Note: the PDK is modified. The flow below ran on ASAP7 with modified .lib files, in which the cells' delays, pin capacitances and power were randomly rescaled. The results are therefore not those of the original ASAP7. The other PDK files (.lef, .gds, wire RC) are unchanged.

<file path="config.mk">
export PLATFORM = asap7
export DESIGN_NAME = shift_reg_universal
export DESIGN_NICKNAME = d
export VERILOG_FILES = /design/src/rtl/shift_reg_pkg.sv /design/src/rtl/shift_frame_counter.sv /design/src/rtl/shift_reg_universal.sv
export SDC_FILE = /design/constraint.sdc
export NUM_CORES = 1
export LEC_CHECK = 0
export ABC_CLOCK_PERIOD_IN_PS = 160
export BUFFER_PORTS_ARGS = -buffer_cell BUFx3_ASAP7_75t_R
export CORE_MARGIN = 1
export CORE_UTILIZATION = 40
export CORNER = TC
export DETAILED_ROUTE_END_ITERATION = 8
export PLACE_DENSITY = 0.68
export SLEW_MARGIN = 10
export SYNTH_ARGS = -nofsm -noshare
export SYNTH_HDL_FRONTEND = slang
export SYNTH_SLANG_ARGS = --single-unit
export TC_NLDM_LIB_FILES = /design/modified/asap7sc7p5t_AO_RVT_TT_nldm_211120.lib /design/modified/asap7sc7p5t_INVBUF_RVT_TT_nldm_220122.lib /design/modified/asap7sc7p5t_OA_RVT_TT_nldm_211120.lib /design/modified/asap7sc7p5t_SIMPLE_RVT_TT_nldm_211120.lib /design/modified/asap7sc7p5t_SEQ_RVT_TT_nldm_220123.lib
</file>
<file path="constraint.sdc">
# times in ps, capacitances in fF
create_clock -name clk -period 160 [get_ports clk]
set_input_delay 0 -clock clk [delete_from_list [all_inputs] [get_ports clk]]
set_output_delay 0 -clock clk [all_outputs]
set_load 5 [all_outputs]
</file>
<file path="src/rtl/shift_reg_pkg.sv">
// Shared mode encoding and sizing helpers for the universal shift register.
package shift_reg_pkg;

    typedef logic [1:0] mode_t;

    localparam mode_t MODE_HOLD = 2'b00;
    localparam mode_t MODE_SHR  = 2'b01;
    localparam mode_t MODE_SHL  = 2'b10;
    localparam mode_t MODE_LOAD = 2'b11;

    // Bits needed to hold a count from 0 up to and including width.
    function automatic int unsigned cnt_width(input int unsigned width);
        return $clog2(width + 1);
    endfunction

endpackage

</file>
<file path="src/rtl/shift_frame_counter.sv">
// Counts shifts remaining in a loaded frame; raises busy and a one-cycle frame_done pulse.
module shift_frame_counter
    import shift_reg_pkg::*;
#(
    parameter int unsigned WIDTH = 4
) (
    input  logic clk,
    input  logic rst_n,
    input  logic load,
    input  logic shift,
    output logic busy,
    output logic frame_done
);

    localparam int unsigned CntW = cnt_width(WIDTH);
    localparam logic [CntW-1:0] CntLoad = CntW'(WIDTH);
    localparam logic [CntW-1:0] CntOne  = CntW'(1);

    logic [CntW-1:0] cnt_q, cnt_d;
    logic            busy_q, busy_d;
    logic            done_q, done_d;

    // load and shift arrive already qualified by en, so idle cycles simply clear the pulse.
    always_comb begin
        cnt_d  = cnt_q;
        busy_d = busy_q;
        done_d = 1'b0;
        if (load) begin
            cnt_d  = CntLoad;
            busy_d = 1'b1;
        end else if (shift && (cnt_q != '0)) begin
            cnt_d = cnt_q - CntOne;
            if (cnt_q == CntOne) begin
                busy_d = 1'b0;
                done_d = 1'b1;
            end
        end
    end

    always_ff @(posedge clk) begin
        if (!rst_n) begin
            cnt_q  <= '0;
            busy_q <= 1'b0;
            done_q <= 1'b0;
        end else begin
            cnt_q  <= cnt_d;
            busy_q <= busy_d;
            done_q <= done_d;
        end
    end

    assign busy       = busy_q;
    assign frame_done = done_q;

endmodule

</file>
<file path="src/rtl/shift_reg_universal.sv">
// Parametrised universal shift register: hold, shift right/left and parallel load with frame tracking.
module shift_reg_universal
    import shift_reg_pkg::*;
#(
    parameter int unsigned      WIDTH     = 4,
    parameter logic [WIDTH-1:0] RESET_VAL = '0
) (
    input  logic             clk,
    input  logic             rst_n,
    input  logic             en,
    input  logic [1:0]       mode,
    input  logic             sin_r,
    input  logic             sin_l,
    input  logic [WIDTH-1:0] pin,
    output logic [WIDTH-1:0] pout,
    output logic             sout_r,
    output logic             sout_l,
    output logic             busy,
    output logic             frame_done
);

    logic [WIDTH-1:0] q_q, q_d;
    logic             do_load;
    logic             do_shift;

    always_comb begin
        q_d = q_q;
        if (en) begin
            case (mode)
                MODE_SHR:  q_d = {sin_r, q_q[WIDTH-1:1]};
                MODE_SHL:  q_d = {q_q[WIDTH-2:0], sin_l};
                MODE_LOAD: q_d = pin;
                default:   q_d = q_q;
            endcase
        end
    end

    always_ff @(posedge clk) begin
        if (!rst_n) begin
            q_q <= RESET_VAL;
        end else begin
            q_q <= q_d;
        end
    end

    // Both directions count toward the frame, so a mid-frame direction change is harmless.
    assign do_load  = en && (mode == MODE_LOAD);
    assign do_shift = en && ((mode == MODE_SHR) || (mode == MODE_SHL));

    shift_frame_counter #(
        .WIDTH(WIDTH)
    ) u_frame_counter (
        .clk       (clk),
        .rst_n     (rst_n),
        .load      (do_load),
        .shift     (do_shift),
        .busy      (busy),
        .frame_done(frame_done)
    );

    assign pout   = q_q;
    assign sout_r = q_q[0];
    assign sout_l = q_q[WIDTH-1];

endmodule

</file>
<file path="asap7_excerpts/config.mk">
# Some lines of asap7/config.mk
# The design's config.mk overrides what is set with ?=.
export DONT_USE_CELLS          = *x1p*_ASAP7* *xp*_ASAP7*
export DONT_USE_CELLS          += SDF* ICG*
export IO_PLACER_H             ?= M4
export IO_PLACER_V             ?= M5
export PLACE_DENSITY ?= 0.60
export MIN_ROUTING_LAYER       ?= M2
export MIN_CLK_ROUTING_LAYER   ?= M4
export MAX_ROUTING_LAYER       ?= M7
</file>
<file path="asap7_excerpts/tech.lef">
# Some lines of asap7/lef/asap7_tech_1x_201209.lef
LAYER M1
  TYPE ROUTING ;
  DIRECTION VERTICAL ;
  PITCH 0.036 ;
  WIDTH 0.018 ;
END M1
LAYER M2
  TYPE ROUTING ;
  DIRECTION HORIZONTAL ;
  WIDTH 0.018 ;
  PITCH 0.045 0.036 ;
END M2
LAYER M3
  TYPE ROUTING ;
  DIRECTION VERTICAL ;
  PITCH 0.036 ;
  WIDTH 0.018 ;
END M3
LAYER M4
  TYPE ROUTING ;
  DIRECTION HORIZONTAL ;
  PITCH 0.048 ;
  WIDTH 0.024 ;
END M4
LAYER M5
  TYPE ROUTING ;
  DIRECTION VERTICAL ;
  PITCH 0.048 ;
  WIDTH 0.024 ;
END M5
LAYER M6
  TYPE ROUTING ;
  DIRECTION HORIZONTAL ;
  PITCH 0.064 ;
  WIDTH 0.032 ;
END M6
LAYER M7
  TYPE ROUTING ;
  DIRECTION VERTICAL ;
  PITCH 0.064 ;
  WIDTH 0.032 ;
  TYPE ROUTING ;
  DIRECTION VERTICAL ;
END M7
# Some lines of asap7/lef/asap7sc7p5t_28_R_1x_220121a.lef
SITE asap7sc7p5t
  CLASS CORE ;
  SIZE 0.054 BY 0.270 ;
END asap7sc7p5t
</file>
<file path="asap7_excerpts/setRC.tcl">
# Some lines of asap7/setRC.tcl
# Resistance in kohm and capacitance in fF, per um of wire. Final timing uses extracted values instead.
set_layer_rc -layer M2 -resistance 4.62311E-02 -capacitance 1.84542E-01
set_layer_rc -layer M3 -resistance 3.63251E-02 -capacitance 1.53955E-01
set_layer_rc -layer M4 -resistance 2.03083E-02 -capacitance 1.89434E-01
set_layer_rc -layer M5 -resistance 1.93005E-02 -capacitance 1.71593E-01
set_layer_rc -layer M6 -resistance 1.18619E-02 -capacitance 1.76146E-01
set_layer_rc -layer M7 -resistance 1.25311E-02 -capacitance 1.47030E-01
set_wire_rc -signal -resistance 3.23151E-02 -capacitance 1.73323E-01
set_wire_rc -clock -resistance 5.13971E-02 -capacitance 1.44549E-01
</file>
<file path="asap7_excerpts/modified/cells.lib">
/* modified .lib (not the original values) */
/* An excerpt, not the whole library; the values are the modified ones that the flow read. It holds,
   for a selection of cell families, the type with the most total area after synthesis of run 1. It
   also covers part of the worst setup path after synthesis of run 1. Some of that path's arcs have
   their delay table, with only the index points near the path's slews and loads. Further tables are
   examples, with their first few index points only. Units and nominal conditions, the same in each
   file, are given once. Other cells, attributes and tables are omitted. */
/* /design/modified/asap7sc7p5t_AO_RVT_TT_nldm_211120.lib (modified) */
library (asap7sc7p5t_AO_RVT_TT_nldm_211120) {
  delay_model : table_lookup;
  capacitive_load_unit (1,ff);
  leakage_power_unit : "1pW";
  time_unit : "1ps";
  voltage_unit : "1V";
  input_threshold_pct_fall : 50;
  input_threshold_pct_rise : 50;
  nom_voltage : 0.7;
  output_threshold_pct_fall : 50;
  output_threshold_pct_rise : 50;
  slew_lower_threshold_pct_fall : 10;
  slew_lower_threshold_pct_rise : 10;
  slew_upper_threshold_pct_fall : 90;
  slew_upper_threshold_pct_rise : 90;
  lu_table_template (delay_template_7x7_x1) {
    variable_1 : input_net_transition;
    variable_2 : total_output_net_capacitance;
  }
  power_lut_template (power_template_7x7_x1) {
    variable_1 : input_transition_time;
    variable_2 : total_output_net_capacitance;
  }
  cell (AOI211x1_ASAP7_75t_R) {
    area : 0.17496;
    leakage_power () {
      value : 34.1502;
    }
    pin (Y) {
      direction : output;
      function : "(!A1 * !B * !C) + (!A2 * !B * !C)";
      timing () {
        related_pin : "A1";
        timing_sense : negative_unate;
        timing_type : combinational;
        cell_rise (delay_template_7x7_x1) {
          index_1 ("5, 10");
          index_2 ("0.72, 1.44, 2.88");
          values ( \
            "10.4952, 13.8103, 20.4036", \
            "11.5246, 14.8486, 21.4537" \
          );
        }
      }
      internal_power () {
        related_pin : "C";
        when : "(!A1 * !A2 * !B)";
        rise_power (power_template_7x7_x1) {
          index_1 ("5, 10, 20");
          index_2 ("0.72, 1.44, 2.88");
          values ( \
            "0.178591, 0.180935, 0.182985", \
            "0.174223, 0.176485, 0.179902", \
            "0.170608, 0.173048, 0.17434" \
          );
        }
      }
    }
    pin (A1) {
      direction : input;
      capacitance : 1.0349;
    }
    pin (A2) {
      direction : input;
      capacitance : 1.14037;
    }
    pin (B) {
      direction : input;
      capacitance : 1.10965;
    }
    pin (C) {
      direction : input;
      capacitance : 1.21488;
    }
  }
}
/* /design/modified/asap7sc7p5t_INVBUF_RVT_TT_nldm_220122.lib (modified) */
library (asap7sc7p5t_INVBUF_RVT_TT_nldm_211120) {
  lu_table_template (delay_template_7x7_x1) {
    variable_1 : input_net_transition;
    variable_2 : total_output_net_capacitance;
  }
  power_lut_template (power_template_7x7_x1) {
    variable_1 : input_transition_time;
    variable_2 : total_output_net_capacitance;
  }
  cell (BUFx2_ASAP7_75t_R) {
    area : 0.0729;
    leakage_power () {
      value : 98.2267;
    }
    pin (Y) {
      direction : output;
      function : "A";
      timing () {
        related_pin : "A";
        timing_sense : positive_unate;
        timing_type : combinational;
        cell_rise (delay_template_7x7_x1) {
          index_1 ("5, 10, 20");
          index_2 ("1.44, 2.88");
          values ( \
            "13.8827, 16.6007", \
            "15.3399, 18.0009", \
            "17.9882, 20.6672" \
          );
        }
      }
    }
    pin (A) {
      direction : input;
      capacitance : 0.65182;
    }
  }
  cell (INVx1_ASAP7_75t_R) {
    area : 0.04374;
    leakage_power () {
      value : 30.6953;
    }
    pin (Y) {
      direction : output;
      function : "!A";
      timing () {
        related_pin : "A";
        timing_sense : negative_unate;
        timing_type : combinational;
        cell_rise (delay_template_7x7_x1) {
          index_1 ("5, 10");
          index_2 ("0.72, 1.44");
          values ( \
            "8.21951, 11.7111", \
            "10.3522, 13.8229" \
          );
        }
      }
      internal_power () {
        related_pin : "A";
        rise_power (power_template_7x7_x1) {
          index_1 ("5, 10");
          index_2 ("0.72, 1.44, 2.88");
          values ( \
            "0.0814559, 0.0835872, 0.085027", \
            "0.0778788, 0.0798895, 0.0805052" \
          );
        }
      }
    }
    pin (A) {
      direction : input;
      capacitance : 0.582732;
    }
  }
}
/* /design/modified/asap7sc7p5t_OA_RVT_TT_nldm_211120.lib (modified) */
library (asap7sc7p5t_OA_RVT_TT_nldm_211120) {
  lu_table_template (delay_template_7x7_x1) {
    variable_1 : input_net_transition;
    variable_2 : total_output_net_capacitance;
  }
  cell (OA211x2_ASAP7_75t_R) {
    area : 0.11664;
    leakage_power () {
      value : 82.3919;
    }
    pin (Y) {
      direction : output;
      function : "(A1 * B * C) + (A2 * B * C)";
      timing () {
        related_pin : "A1";
        timing_sense : positive_unate;
        timing_type : combinational;
        cell_rise (delay_template_7x7_x1) {
          index_1 ("5, 10, 20");
          index_2 ("1.44, 2.88");
          values ( \
            "22.1418, 25.6656", \
            "23.3277, 26.8559", \
            "25.9327, 29.4482" \
          );
        }
      }
    }
    pin (A1) {
      direction : input;
      capacitance : 0.619877;
    }
    pin (A2) {
      direction : input;
      capacitance : 0.656473;
    }
    pin (B) {
      direction : input;
      capacitance : 0.500141;
    }
    pin (C) {
      direction : input;
      capacitance : 0.513657;
    }
  }
}
/* /design/modified/asap7sc7p5t_SIMPLE_RVT_TT_nldm_211120.lib (modified) */
library (asap7sc7p5t_SIMPLE_RVT_TT_nldm_211120) {
  lu_table_template (delay_template_7x7_x1) {
    variable_1 : input_net_transition;
    variable_2 : total_output_net_capacitance;
  }
  cell (AND5x1_ASAP7_75t_R) {
    area : 0.11664;
    leakage_power () {
      value : 64.1621;
    }
    pin (Y) {
      direction : output;
      function : "(A * B * C * D * E)";
      timing () {
        related_pin : "D";
        timing_sense : positive_unate;
        timing_type : combinational;
        cell_rise (delay_template_7x7_x1) {
          index_1 ("20, 40");
          index_2 ("5.76, 11.52, 23.04");
          values ( \
            "73.1295, 100.437, 153.398", \
            "76.6992, 104.004, 156.978" \
          );
        }
      }
    }
    pin (A) {
      direction : input;
      capacitance : 0.4536;
    }
    pin (B) {
      direction : input;
      capacitance : 0.411543;
    }
    pin (C) {
      direction : input;
      capacitance : 0.410726;
    }
    pin (D) {
      direction : input;
      capacitance : 0.411992;
    }
    pin (E) {
      direction : input;
      capacitance : 0.444421;
    }
  }
  cell (NAND2x1_ASAP7_75t_R) {
    area : 0.08748;
    leakage_power () {
      value : 50.1795;
    }
    pin (Y) {
      direction : output;
      function : "(!A) + (!B)";
      timing () {
        related_pin : "A";
        timing_sense : negative_unate;
        timing_type : combinational;
        cell_rise (delay_template_7x7_x1) {
          index_1 ("20, 40, 80");
          index_2 ("1.44, 2.88, 5.76");
          values ( \
            "26.4438, 34.6692, 50.8412", \
            "35.7016, 45.3247, 61.6475", \
            "49.135, 61.9725, 82.2691" \
          );
        }
      }
    }
    pin (A) {
      direction : input;
      capacitance : 1.11891;
    }
    pin (B) {
      direction : input;
      capacitance : 1.11907;
    }
  }
  cell (OR2x2_ASAP7_75t_R) {
    area : 0.08748;
    pin (Y) {
      direction : output;
      function : "(A) + (B)";
      timing () {
        related_pin : "A";
        timing_sense : positive_unate;
        timing_type : combinational;
        cell_rise (delay_template_7x7_x1) {
          index_1 ("5, 10, 20");
          index_2 ("1.44, 2.88");
          values ( \
            "21.1198, 24.9709", \
            "23.1336, 27.0028", \
            "26.9774, 30.7967" \
          );
        }
      }
    }
    pin (A) {
      direction : input;
      capacitance : 0.623262;
    }
    pin (B) {
      direction : input;
      capacitance : 0.64054;
    }
  }
  cell (OR2x4_ASAP7_75t_R) {
    area : 0.11664;
    leakage_power () {
      value : 109.509;
    }
    pin (Y) {
      direction : output;
      function : "(A) + (B)";
    }
    pin (A) {
      direction : input;
      capacitance : 0.621669;
    }
    pin (B) {
      direction : input;
      capacitance : 0.639542;
    }
  }
}
/* /design/modified/asap7sc7p5t_SEQ_RVT_TT_nldm_220123.lib (modified) */
library (asap7sc7p5t_SEQ_RVT_TT_nldm_220123) {
  lu_table_template (delay_template_7x7) {
    variable_1 : input_net_transition;
    variable_2 : total_output_net_capacitance;
  }
  power_lut_template (passive_power_template_7x1) {
    variable_1 : input_transition_time;
  }
  cell (DFFHQNx1_ASAP7_75t_R) {
    area : 0.2916;
    leakage_power () {
      value : 126.355;
    }
    pin (QN) {
      direction : output;
      function : "IQN";
      timing () {
        related_pin : "CLK";
        timing_sense : non_unate;
        timing_type : rising_edge;
        cell_fall (delay_template_7x7) {
          index_1 ("5, 10, 20");
          index_2 ("0.72, 1.44, 2.88");
          values ( \
            "34.0474, 37.9718, 44.2087", \
            "35.3515, 39.2749, 45.5123", \
            "37.805, 41.7296, 47.9657" \
          );
        }
      }
    }
    pin (CLK) {
      direction : input;
      capacitance : 0.560188;
      internal_power () {
        when : "(!D * !QN)";
        fall_power (passive_power_template_7x1) {
          index_1 ("5, 10");
          values ( \
            "0.418901, 0.416396" \
          );
        }
      }
    }
    pin (D) {
      direction : input;
      capacitance : 0.65941;
    }
    ff (IQN,IQNN) {
      clocked_on : "CLK";
      next_state : "!D";
    }
  }
}
</file>
Results with the modified .lib:
After elaboration in Yosys (flattened, before gate mapping):

Index checks and enable logic that the tools add are counted.

* register bits: 9
* word-level logic and storage cells: 31
* input port bits: 11
* output and inout port bits: 8

* bitwise logic cells: 2
* $add $sub $neg: 1
* equality and inequality tests: 4
* muxes and demuxes: 7
* reductions and logical operators: 12

Operators by type and width (number)
* 4-bit case mux with 3 select lines: 1
* 3-bit two-way mux: 2
* 3-bit nonzero test: 2
* 2-bit equality test (second input constant): 2
* 1-bit two-way mux: 4
* 2-bit AND reduction: 2
* 2-bit nonzero test: 2
* 3-bit by 1-bit equality test with 1-bit output (second input constant): 1
* 1-bit logical AND: 3
* 3-bit OR reduction: 1
* 3-bit by 1-bit subtractor with 3-bit output (second input constant): 1
* 2-bit by 1-bit equality test with 1-bit output (second input constant): 1
* 1-bit inverter: 2
* 2-bit OR reduction: 1
* 1-bit logical OR: 1

Longest topological paths before layout:

Gate-level depths: netlist of run 1.

* depth in word-level cells: 6
* depth in mapped cells: 4

Cells and area by module:

From an unflattened synthesis of run 1, not the netlist that was laid out.

* cells, all modules: 67
* area total of the unflattened synthesis: 8.413 sq um

By module, submodules not included
* shift_reg_universal: times used 1, cells each 42, area an instance 5.190 sq um, seq. area each 1.166 sq um
* shift_frame_counter: times used 1, cells each 25, area an instance 3.222 sq um, seq. area each 1.458 sq um

Worst setup path before layout of run 1:

Ideal clock, no wire load.

* kind: flip-flop to flip-flop
* start: register u_frame_counter.cnt_q[2]
* end: register u_frame_counter.cnt_q[0]
* cell stages (with the launch flop): 4
* slack: -1.4 ps
* required time: 146.3 ps
* arrival time: 147.7 ps
* library setup time: 13.7 ps
* cell sequence: DFFHQNx1 -> NAND2x1 -> AND5x1 -> OR2x2

* cells in the longest elaborated chain, start to end: 2

Ends and longest elaborated chain
* start: declaration: line shift_frame_counter.sv:19 `logic [CntW-1:0] cnt_q, cnt_d;`
* start signal: assignment: line shift_frame_counter.sv:46 `cnt_q <= cnt_d;`
* 3-bit nonzero test: line shift_frame_counter.sv:31 `end else if (shift && (cnt_q != '0)) begin`
* 1-bit logical AND: line shift_frame_counter.sv:31

Every way passes these cells.
A chain may end at the register's enable or synchronous reset.

Final worst setup path of run 1:

* start: register u_frame_counter.cnt_q[2]
* end: register u_frame_counter.busy_q, in the netlist u_frame_counter.busy

* cells in the longest elaborated chain, start to end: 4
* elaborated cells between the ends (all ways): 6

Ends and longest elaborated chain
* 3-bit nonzero test: line shift_frame_counter.sv:31
* 1-bit logical AND: line shift_frame_counter.sv:31
* 2-bit nonzero test (no source line)
* 2-bit AND reduction (no source line) (*)
* end signal: assignment: line shift_frame_counter.sv:47 `busy_q <= busy_d;`
* end: declaration: line shift_frame_counter.sv:20 `logic busy_q, busy_d;`

Every way passes the cells marked *; elsewhere a longest branch is shown, timed or not.

The excerpt's cells in the synthesized netlist of run 1:

Instances and area
* DFFHQNx1: number 9, total area 2.624 sq um
* AOI211x1: number 5, total area 0.875 sq um
* INVx1: number 13, total area 0.569 sq um
* NAND2x1: number 5, total area 0.437 sq um
* OA211x2: number 3, total area 0.350 sq um
* OR2x4: number 3, total area 0.350 sq um
* AND5x1: number 2, total area 0.233 sq um
* BUFx2: number 2, total area 0.146 sq um
* OR2x2: number 1, total area 0.087 sq um
* other types (15): number 17, total area 2.085 sq um
* total: number 60, total area 7.757 sq um

Slew, load and delay along the worst setup path after synthesis of run 1:

Ideal clock, no wire load.

* kind: flip-flop to flip-flop
* launch clock arrival: 0.0 ps

Arcs
* DFFHQNx1: arc CLK to QN, edges rise to fall, slew at the input 0.0 ps, load capacitance 2.70 fF, arc delay 42.1 ps
* NAND2x1: arc A to Y, edges fall to rise, slew at the input 25.3 ps, load capacitance 1.63 fF, arc delay 30.0 ps
* AND5x1: arc D to Y, edges rise to rise, slew at the input 34.2 ps, load capacitance 0.61 fF, arc delay 51.2 ps
* OR2x2: arc A to Y, edges rise to rise, slew at the input 18.5 ps, load capacitance 0.66 fF, arc delay 24.3 ps

* arrival time: 147.7 ps
* required time: 146.3 ps
* slack: -1.4 ps

Results with the modified .lib:
==> summary.txt, run 1 <==
STA
  – Slew @ Worst Pin: 59.5 ps
  – Part of the cycle the worst path needs: 0.981
  – Setup total negative slack: 0 ps
  – Fmax: 6370 MHz
  – Final Max Tran Viols: 0
  – Worst slew margin: 0.814
  – Unrepaired setup endpoints after global routing: false
  – Number of hold-slack violations in the final timing report: 0
  – Final worst path period need: 157 ps
  – Endpoints failing setup: 0
  – Layout Skew: 1.95 ps

Yosys
  – Cell variety after synth: 24
  – Asr flop ratio synth: 0
  – Count of synthesis-stage warnings from yosys: 1
  – Synth top area share: 0.338
  – Flops & latches, synth: 9
  – Synth Flop Type: DFFHQNx1
  – Library cell occupying the most area in the post-synthesis netlist: DFFHQNx1
  – Netlist Area Pre-Place: 7.76 sq um
  – Dominant cells by area after synthesis: DFFHQNx1 34%, AOI211x1 11%, INVx1 7.3%
  – Total nets after synthesis: 71
  – Gate count after technology mapping: 60
  – Synth Area per Inst: 0.129 sq um
  – Sequential share of the synthesized area: 0.338

Clock network
  – Root buffer selected by CTS: BUFx2
  – Worst-Skew Late Latency: 32 ps
  – Total number of H-tree levels: 1
  – Number of buffers added by the clock tree synthesis step: 3
  – Maximum clock insertion buffer count: 2
  – # clock sinks: 9
  – Clock tree from TritonCTS: done
  – Gates resized, CTS repair: 0
  – Worst-path clk slew: 16 ps

Floorplan
  – Die area: 41.0 sq um
  – Die Span Y: 6.40 um
  – Total core area: 18.9 sq um
  – Horiz. Die Dim: 6.40 um
  – Number of placed I/O pins: 19
  – Initial core utilization: 0.411
  – Std-Cell Rows: 16

Detailed routing
  – Top layer reached by signal wires: M5
  – DR iter-0 viols: 4
  – Post-detailed-route via-to-cell ratio: 5.30
  – Routed length on M4: 12 um
  – DR DRC count: 0
  – Total number of vias: 631
  – Number of antenna-violating nets in the routed design: 0
  – M3 wire length: 57 um
  – Routed wire length per instance: 1.10 um
  – Total detailed-routing wirelength: 131 um
  – 1st-pass router iterations: 2
  – Detailed-routing wirelength on M2: 49 um

Worst setup path
  – Critical path fanouts, max: 2
  – Worst path arrival time: 185 ps
  – Req. time, crit path: 188 ps
  – Buffers & Inverters on Critical Path: 1
  – Worst path top cell family by delay: simple AND/OR/NAND/NOR gates
  – Series of cell instances along the critical path: NAND2x1 > BUFx3 > OR4x1 > OA211x2
  – Category of the critical setup timing path: reg -> reg
  – Standard cell with the maximum stage delay on the critical path: DFFHQNx1
  – Worst reg2reg setup slack: 3 ps
  – Largest stage delay on the critical path: 44 ps
  – Kind of start point of the critical path: register
  – Critical path capture point type: register

Power
  – Cell leakage power: 0.00573 uW
  – Maximum resistive drop on vdd: 3.24 mV
  – Final Power: 131 uW
  – Power per Cell Area: 12000 nW/um^2

Cells and area
  – Total inserted antenna cells: 0
  – Most common cell after layout, fill and taps aside: BUFx3
  – Final Net Count: 99
  – Commonest cells after routing, fill and taps aside: 24 x BUFx3, 14 x INVx1, 9 x DFFHQNx1
  – Area growth from synthesis to final layout: 40.6%
  – Share of cells above drive strength 1: 0.494
  – Count of placed standard cells in the final layout, fillers left out: 119

Placement
  – Post-Place Cells: 112
  – Final HPWL from detailed placement: 107 um
  – IO buf count: 18
  – Placer Congestion: 0.492

Run status
  – Result of the run: completed

Global route
  – Maximum number of pins on one net before global-route repair: 10
  – Vias in the first global route: 585
  – Global-route usage over all layers: 0.0443
  – Total congestion overflow after global routing: 0
  – Global-route wire length before repair: 230 um

Worst hold path
  – Hold WC Path Type: in -> reg

Run
  – Maxcap violations: 0
## flip-flops by register name, summed over array words and instances, names as in the netlist
name                        flops
pout                            4
u_frame_counter.cnt_q           3
u_frame_counter.busy            1
u_frame_counter.frame_done      1
## metrics by stage
| step | setup WS, ps | area [sq um] | hold slack [ps] | util |
|---|---|---|---|---|
| after detailed placement | 0.925 | 10.4 | 26.9 | 0.551 |
| after floorplan | 1.13 | 7.76 | 12.0 | - |
| after CTS | 1.71 | 10.8 | 2.93 | 0.573 |
| after global placement | 4.32 | 10.4 | 26.1 | 0.551 |
| final | 3.10 | 10.9 | 3.00 | 0.577 |
| after global routing | 0.430 | 10.9 | 3.91 | 0.577 |
## cell families (layout without fill, tap and decap cells)
kind of cell | count (synthesis) | in the layout | synth area share
compound gates | 15 | 15 | 0.271
buf+inv | 17 | 44 | 0.118
flops | 9 | 9 | 0.338
simple gates | 19 | 19 | 0.273
## cell type report
type                            count  area [sq um]
Tap cell                           32         0.933
Fill cell                         117          7.99
Sequential cell                     9          2.62
Timing Repair Buffer               26          2.25
Clock inverter                      1        0.0437
Inverter                           14         0.627
Clock buffer                        3         0.219
Multi-Input combinational cell     34          4.21
## worst reg2reg max path: cells and delay by family, from the launching register on
kind / cells / stage delay [ps]
AND/OR/NAND/NOR: 2 / 59
AO/OA/AOI/OAI: 1 / 31
buffers and inverters: 1 / 18
flip-flops: 1 / 44
## cells in the mapped netlist, types with 2 or more instances
cell type	number
OA211x2	3
AOI211x1	5
DFFHQNx1	9
AND5x1	2
AO32x1	3
INVx1	13
NAND2x1	5
OR2x4	3
BUFx2	2
## report_power, final
group / leakage [uW] / switching [uW] / internal (uW)
Clock: 0.000163 / 25.9 / 10.6
Sequential: 0.00110 / 2.73 / 52.0
Combinational: 0.00446 / 25.8 / 13.8
Total: 0.00573 / 54.4 / 76.4
## routing by layer
layer | global-route usage | vias to the layer above
M7 | 0 | -
M6 | 0 | 0
M5 | 0.0377 | 0
M4 | 0.0204 | 15
M3 | 0.0710 | 31
M2 | 0.0926 | 322
M1 | - | 263
## repair_timing
action,4_1_cts,5_1_grt
hold endpoints to repair,2,0
endpoints found under the setup margin,0,1
hold buffers,2,0
setup buffers,0,1
## path summary, 6_finish.rpt
kind,start,end,cells past startpoint
setup reg to reg,u_frame_counter.cnt_q[2],u_frame_counter.busy,4
hold / removal,sin_l,pout[0],4
setup / recovery,u_frame_counter.cnt_q[2],u_frame_counter.busy,4
hold reg to reg,pout[3],pout[2],1
No activity file was read; power rests on OpenSTA's default activity.
==> run 2: changes to the inputs <==
--- a/config.mk
+++ b/config.mk
@@ -5,13 +5,13 @@
 export SDC_FILE = /design/constraint.sdc
 export NUM_CORES = 1
 export LEC_CHECK = 0
+export ABC_AREA = 1
 export ABC_CLOCK_PERIOD_IN_PS = 160
 export BUFFER_PORTS_ARGS = -buffer_cell BUFx3_ASAP7_75t_R
-export CORE_MARGIN = 1
 export CORE_UTILIZATION = 40
 export CORNER = TC
 export DETAILED_ROUTE_END_ITERATION = 8
-export PLACE_DENSITY = 0.68
+export PLACE_DENSITY = 0.69
 export SLEW_MARGIN = 10
 export SYNTH_ARGS = -nofsm -noshare
 export SYNTH_HDL_FRONTEND = slang
Results with the modified .lib:
==> run 2 against run 1 <==
  * Via count decreased by 2.1%
  * Clock power up 16%
  * Global-route usage rose by 0.51 points
  * Power up 7.4%
  * Critical path depth is the same
  * Fmax increased by 2.3%
  * Die area shrank 4.5%
  * Cell area is 0.94% lower
  * Area after synthesis shrank 6.6%
  * Worst setup slack better by 3.5 ps
==> summary.txt, run 2 <==
Run status
  – Result of the run: completed

Cells and area
  – Area growth from synthesis to final layout: 49.1%
  – Total inserted antenna cells: 0 (unchanged)
  – Commonest cells after routing, fill and taps aside: 25 x BUFx3, 9 x DFFHQNx1, 8 x AO21x1, 8 x OA21x2
  – Fill count: 97 (-17%)
  – Share of cells above drive strength 1: 0.511 (+0.0169)
  – Final Net Count: 102 (+3.0%)
  – Flip-flop count of the largest register after layout: 4 (unchanged)
  – Most common cell after layout, fill and taps aside: BUFx3

Worst setup path
  – Req. time, crit path: 192 ps (+3 ps)
  – Worst path arrival time: 185 ps (about the same)
  – Series of cell instances along the critical path: AND2x4 > AOI211x1 > NAND2x1 > AOI21x1
  – Largest stage delay on the critical path: 46 ps (+2 ps)
  – Category of the critical setup timing path: reg -> reg
  – Worst reg2reg setup slack: 7 ps (+3 ps)
  – Standard cell with the maximum stage delay on the critical path: DFFHQNx1
  – Critical path capture point type: register
  – Launching instance or port of the critical path: u_frame_counter.cnt_q[0]
  – Critical path fanouts, max: 4 (+2)
  – Worst r2r src: u_frame_counter.cnt_q[0]
  – Kind of start point of the critical path: register

Floorplan
  – Total core area: 17.1 sq um (-9.7%)
  – Initial core utilization: 0.425 (+0.0143)
  – Std-Cell Rows: 15 (-1)
  – Die area: 39.1 sq um (-4.5%)
  – Die Span Y: 6.26 um (-2.3%)
  – Number of placed I/O pins: 19 (unchanged)
  – Horiz. Die Dim: 6.26 um (-2.3%)

Power
  – Power per Cell Area: 13000 nW/um^2 (+8.4%)
  – Cell leakage power: 0.00618 uW (+7.9%)
  – Maximum resistive drop on vdd: 4.07 mV (+26%)

Yosys
  – Library cell occupying the most area in the post-synthesis netlist: DFFHQNx1
  – Total nets after synthesis: 70 (-1.4%)
  – Gate count after technology mapping: 59 (-1.7%)
  – Netlist Area Pre-Place: 7.25 sq um (-6.6%)
  – Synth Area per Inst: 0.123 sq um (-5.0%)
  – Count of synthesis-stage warnings from yosys: 1 (unchanged)
  – Flops & latches, synth: 9 (unchanged)
  – Sequential share of the synthesized area: 0.362 (+0.0238)
  – Asr flop ratio synth: 0 (unchanged)
  – Most instantiated cells after synthesis: 9 x DFFHQNx1, 8 x AO21x1, 8 x OA21x2
  – Dominant cells by area after synthesis: DFFHQNx1 36%, OA21x2 11%, AO21x1 9.7%
  – Synth top area share: 0.362 (+0.0238)
  – Cell variety after synth: 15 (-38%)
  – Count leader, synth: DFFHQNx1
  – Synth Flop Type: DFFHQNx1

Global route
  – Global-route wire length before repair: 234 um (+1.7%)
  – Maximum number of pins on one net before global-route repair: 10 (unchanged)
  – Most used routing layer in global routing: M2
  – GR Layer Usage M2: 0.107 (+0.0144)
  – Vias in the first global route: 601 (+2.7%)
  – Total congestion overflow after global routing: 0 (unchanged)
  – Global Route M4 Usage: 0.0313 (+0.0109)
  – Global-route usage over all layers: 0.0494 (+0.00507)
  – GRT M3 Usage: 0.0896 (+0.0186)

STA
  – Worst hold slack across all endpoints: 0.415 ps (-2.58 ps)
  – Unrepaired setup endpoints after global routing: false
  – Setup total negative slack: 0 ps (unchanged)
  – Number of hold-slack violations in the final timing report: 0 (unchanged)
  – Layout Skew: 1.90 ps (-0.0447 ps)
  – Endpoints failing setup: 0 (unchanged)
  – Part of the cycle the worst path needs: 0.959 (-0.0217)
  – Final Max Tran Viols: 0 (unchanged)
  – Worst slew margin: 0.839 (+0.0253)
  – Slew @ Worst Pin: 51.4 ps (-8.10 ps)
  – Final worst path period need: 153 ps (-3.47 ps)
  – Fmax: 6520 MHz (+2.3%)

Clock network
  – Worst-Skew Late Latency: 33 ps (about the same)
  – Root buffer selected by CTS: BUFx2
  – Clock tree from TritonCTS: done
  – Total number of H-tree levels: 1 (unchanged)
  – Worst-path clk slew: 19 ps (+3 ps)
  – # clock sinks: 9 (unchanged)
  – Number of buffers added by the clock tree synthesis step: 3 (unchanged)
  – Maximum clock insertion buffer count: 2 (unchanged)

Detailed routing
  – DR iter-0 viols: 8 (+4)
  – Total number of vias: 618 (-2.1%)
  – Routed wire length per instance: 1.15 um (+4.5%)
  – Detailed-routing wirelength on M2: 53 um (+8.2%)
  – Total detailed-routing wirelength: 138 um (+5.3%)
  – Number of antenna-violating nets in the routed design: 0 (unchanged)
  – Post-detailed-route via-to-cell ratio: 5.15 (-2.9%)
  – 1st-pass router iterations: 2 (unchanged)
  – M3 wire length: 60 um (+5.3%)
  – DR DRC count: 0 (unchanged)
  – Routed length on M4: 16 um (+33%)

Run
  – Maxcap violations: 0 (unchanged)

Placement
  – Final HPWL from detailed placement: 111 um (+4.1%)
  – IO buf count: 18 (unchanged)
  – Placer Congestion: 0.459 (-6.8%)

Worst hold path
  – Hold WC Path Type: in -> reg
  – Hold path start: pin[2]
==> run 2: changes by cell type after synthesis, moves of 3 or more <==
cell,before,now
INVx1,13,7
AOI21x1,0,4
AO21x1,1,8
AO22x1,0,4
AO32x1,3,0
AOI211x1,5,1
NOR2x1,0,3
OA211x2,3,0
OA21x2,1,8
OR2x4,3,0
==> run 2: power breakdown <==
group	switching [uW]	internal, uW	total (uW)
sequential	2.09	52.0	54.1
clock	30.7	11.5	42.2
combinational	27.8	16.5	44.2
==> run 2: worst paths after layout <==
| kind | depth (start not counted) | endpoint |
|---|---|---|
| setup / recovery | 4 | u_frame_counter.cnt_q[0] |
| hold / removal | 3 | pout[2] |
| setup reg to reg | 4 | u_frame_counter.cnt_q[0] |
| hold reg to reg | 2 | u_frame_counter.busy |
==> run 2: critical path, delay by kind of cell, from the launching register on <==
| family | cells | cell delay [ps] |
|---|---|---|
| compound gates | 2 | 37 |
| flops | 1 | 46 |
| simple gates | 2 | 67 |
==> run 2: layer usage <==
metal,vias up,part of all wire
M1,261,-
M2,308,0.38
M3,36,0.43
M4,13,0.12
M5,0,0.058
M6,0,0
M7,-,0
==> run 2: logic make-up (layout without fill, tap and decap cells) <==
logic type,count (synthesis),in the layout,synth area share
DFF,9,9,0.362
AOI/OAI and AO/OA,28,28,0.419
buffers and inverters,12,43,0.0865
and+or+nand+nor,10,10,0.133
==> run 2: what timing repair did <==
item | CTS | global route
hold endpoints to repair | 9 | 1
hold buffers | 3 | 1
setup buffers | 0 | 1
resized for setup | 0 | 1
endpoints found under the setup margin | 0 | 2
==> run 2: per-stage QoR <==
stage | instance area, sq um | std cells | setup WS (ps) | utilization | total power (uW)
after floorplan | 7.25 | 59 | 0.407 | - | 86.3
after global routing | 10.8 | 120 | 0.538 | 0.633 | 145
final | 10.8 | 120 | 6.57 | 0.633 | 141
after detailed placement | 10.1 | 111 | 0.224 | 0.591 | 98.4
after CTS | 10.6 | 118 | 0.00371 | 0.621 | 140
after global placement | 10.1 | 111 | 4.41 | 0.591 | 98.2
==> run 2: final cells by class <==
class	instances	area, sq um	area share
inverters	10	0.481	0.0445
repair buffers	29	2.48	0.229
flip-flops and latches	9	2.62	0.243
clock buffers	3	0.219	0.0202
multi-input cells	38	4.05	0.375
well taps	30	0.875	0.0810
clock inverters	1	0.0729	0.00675
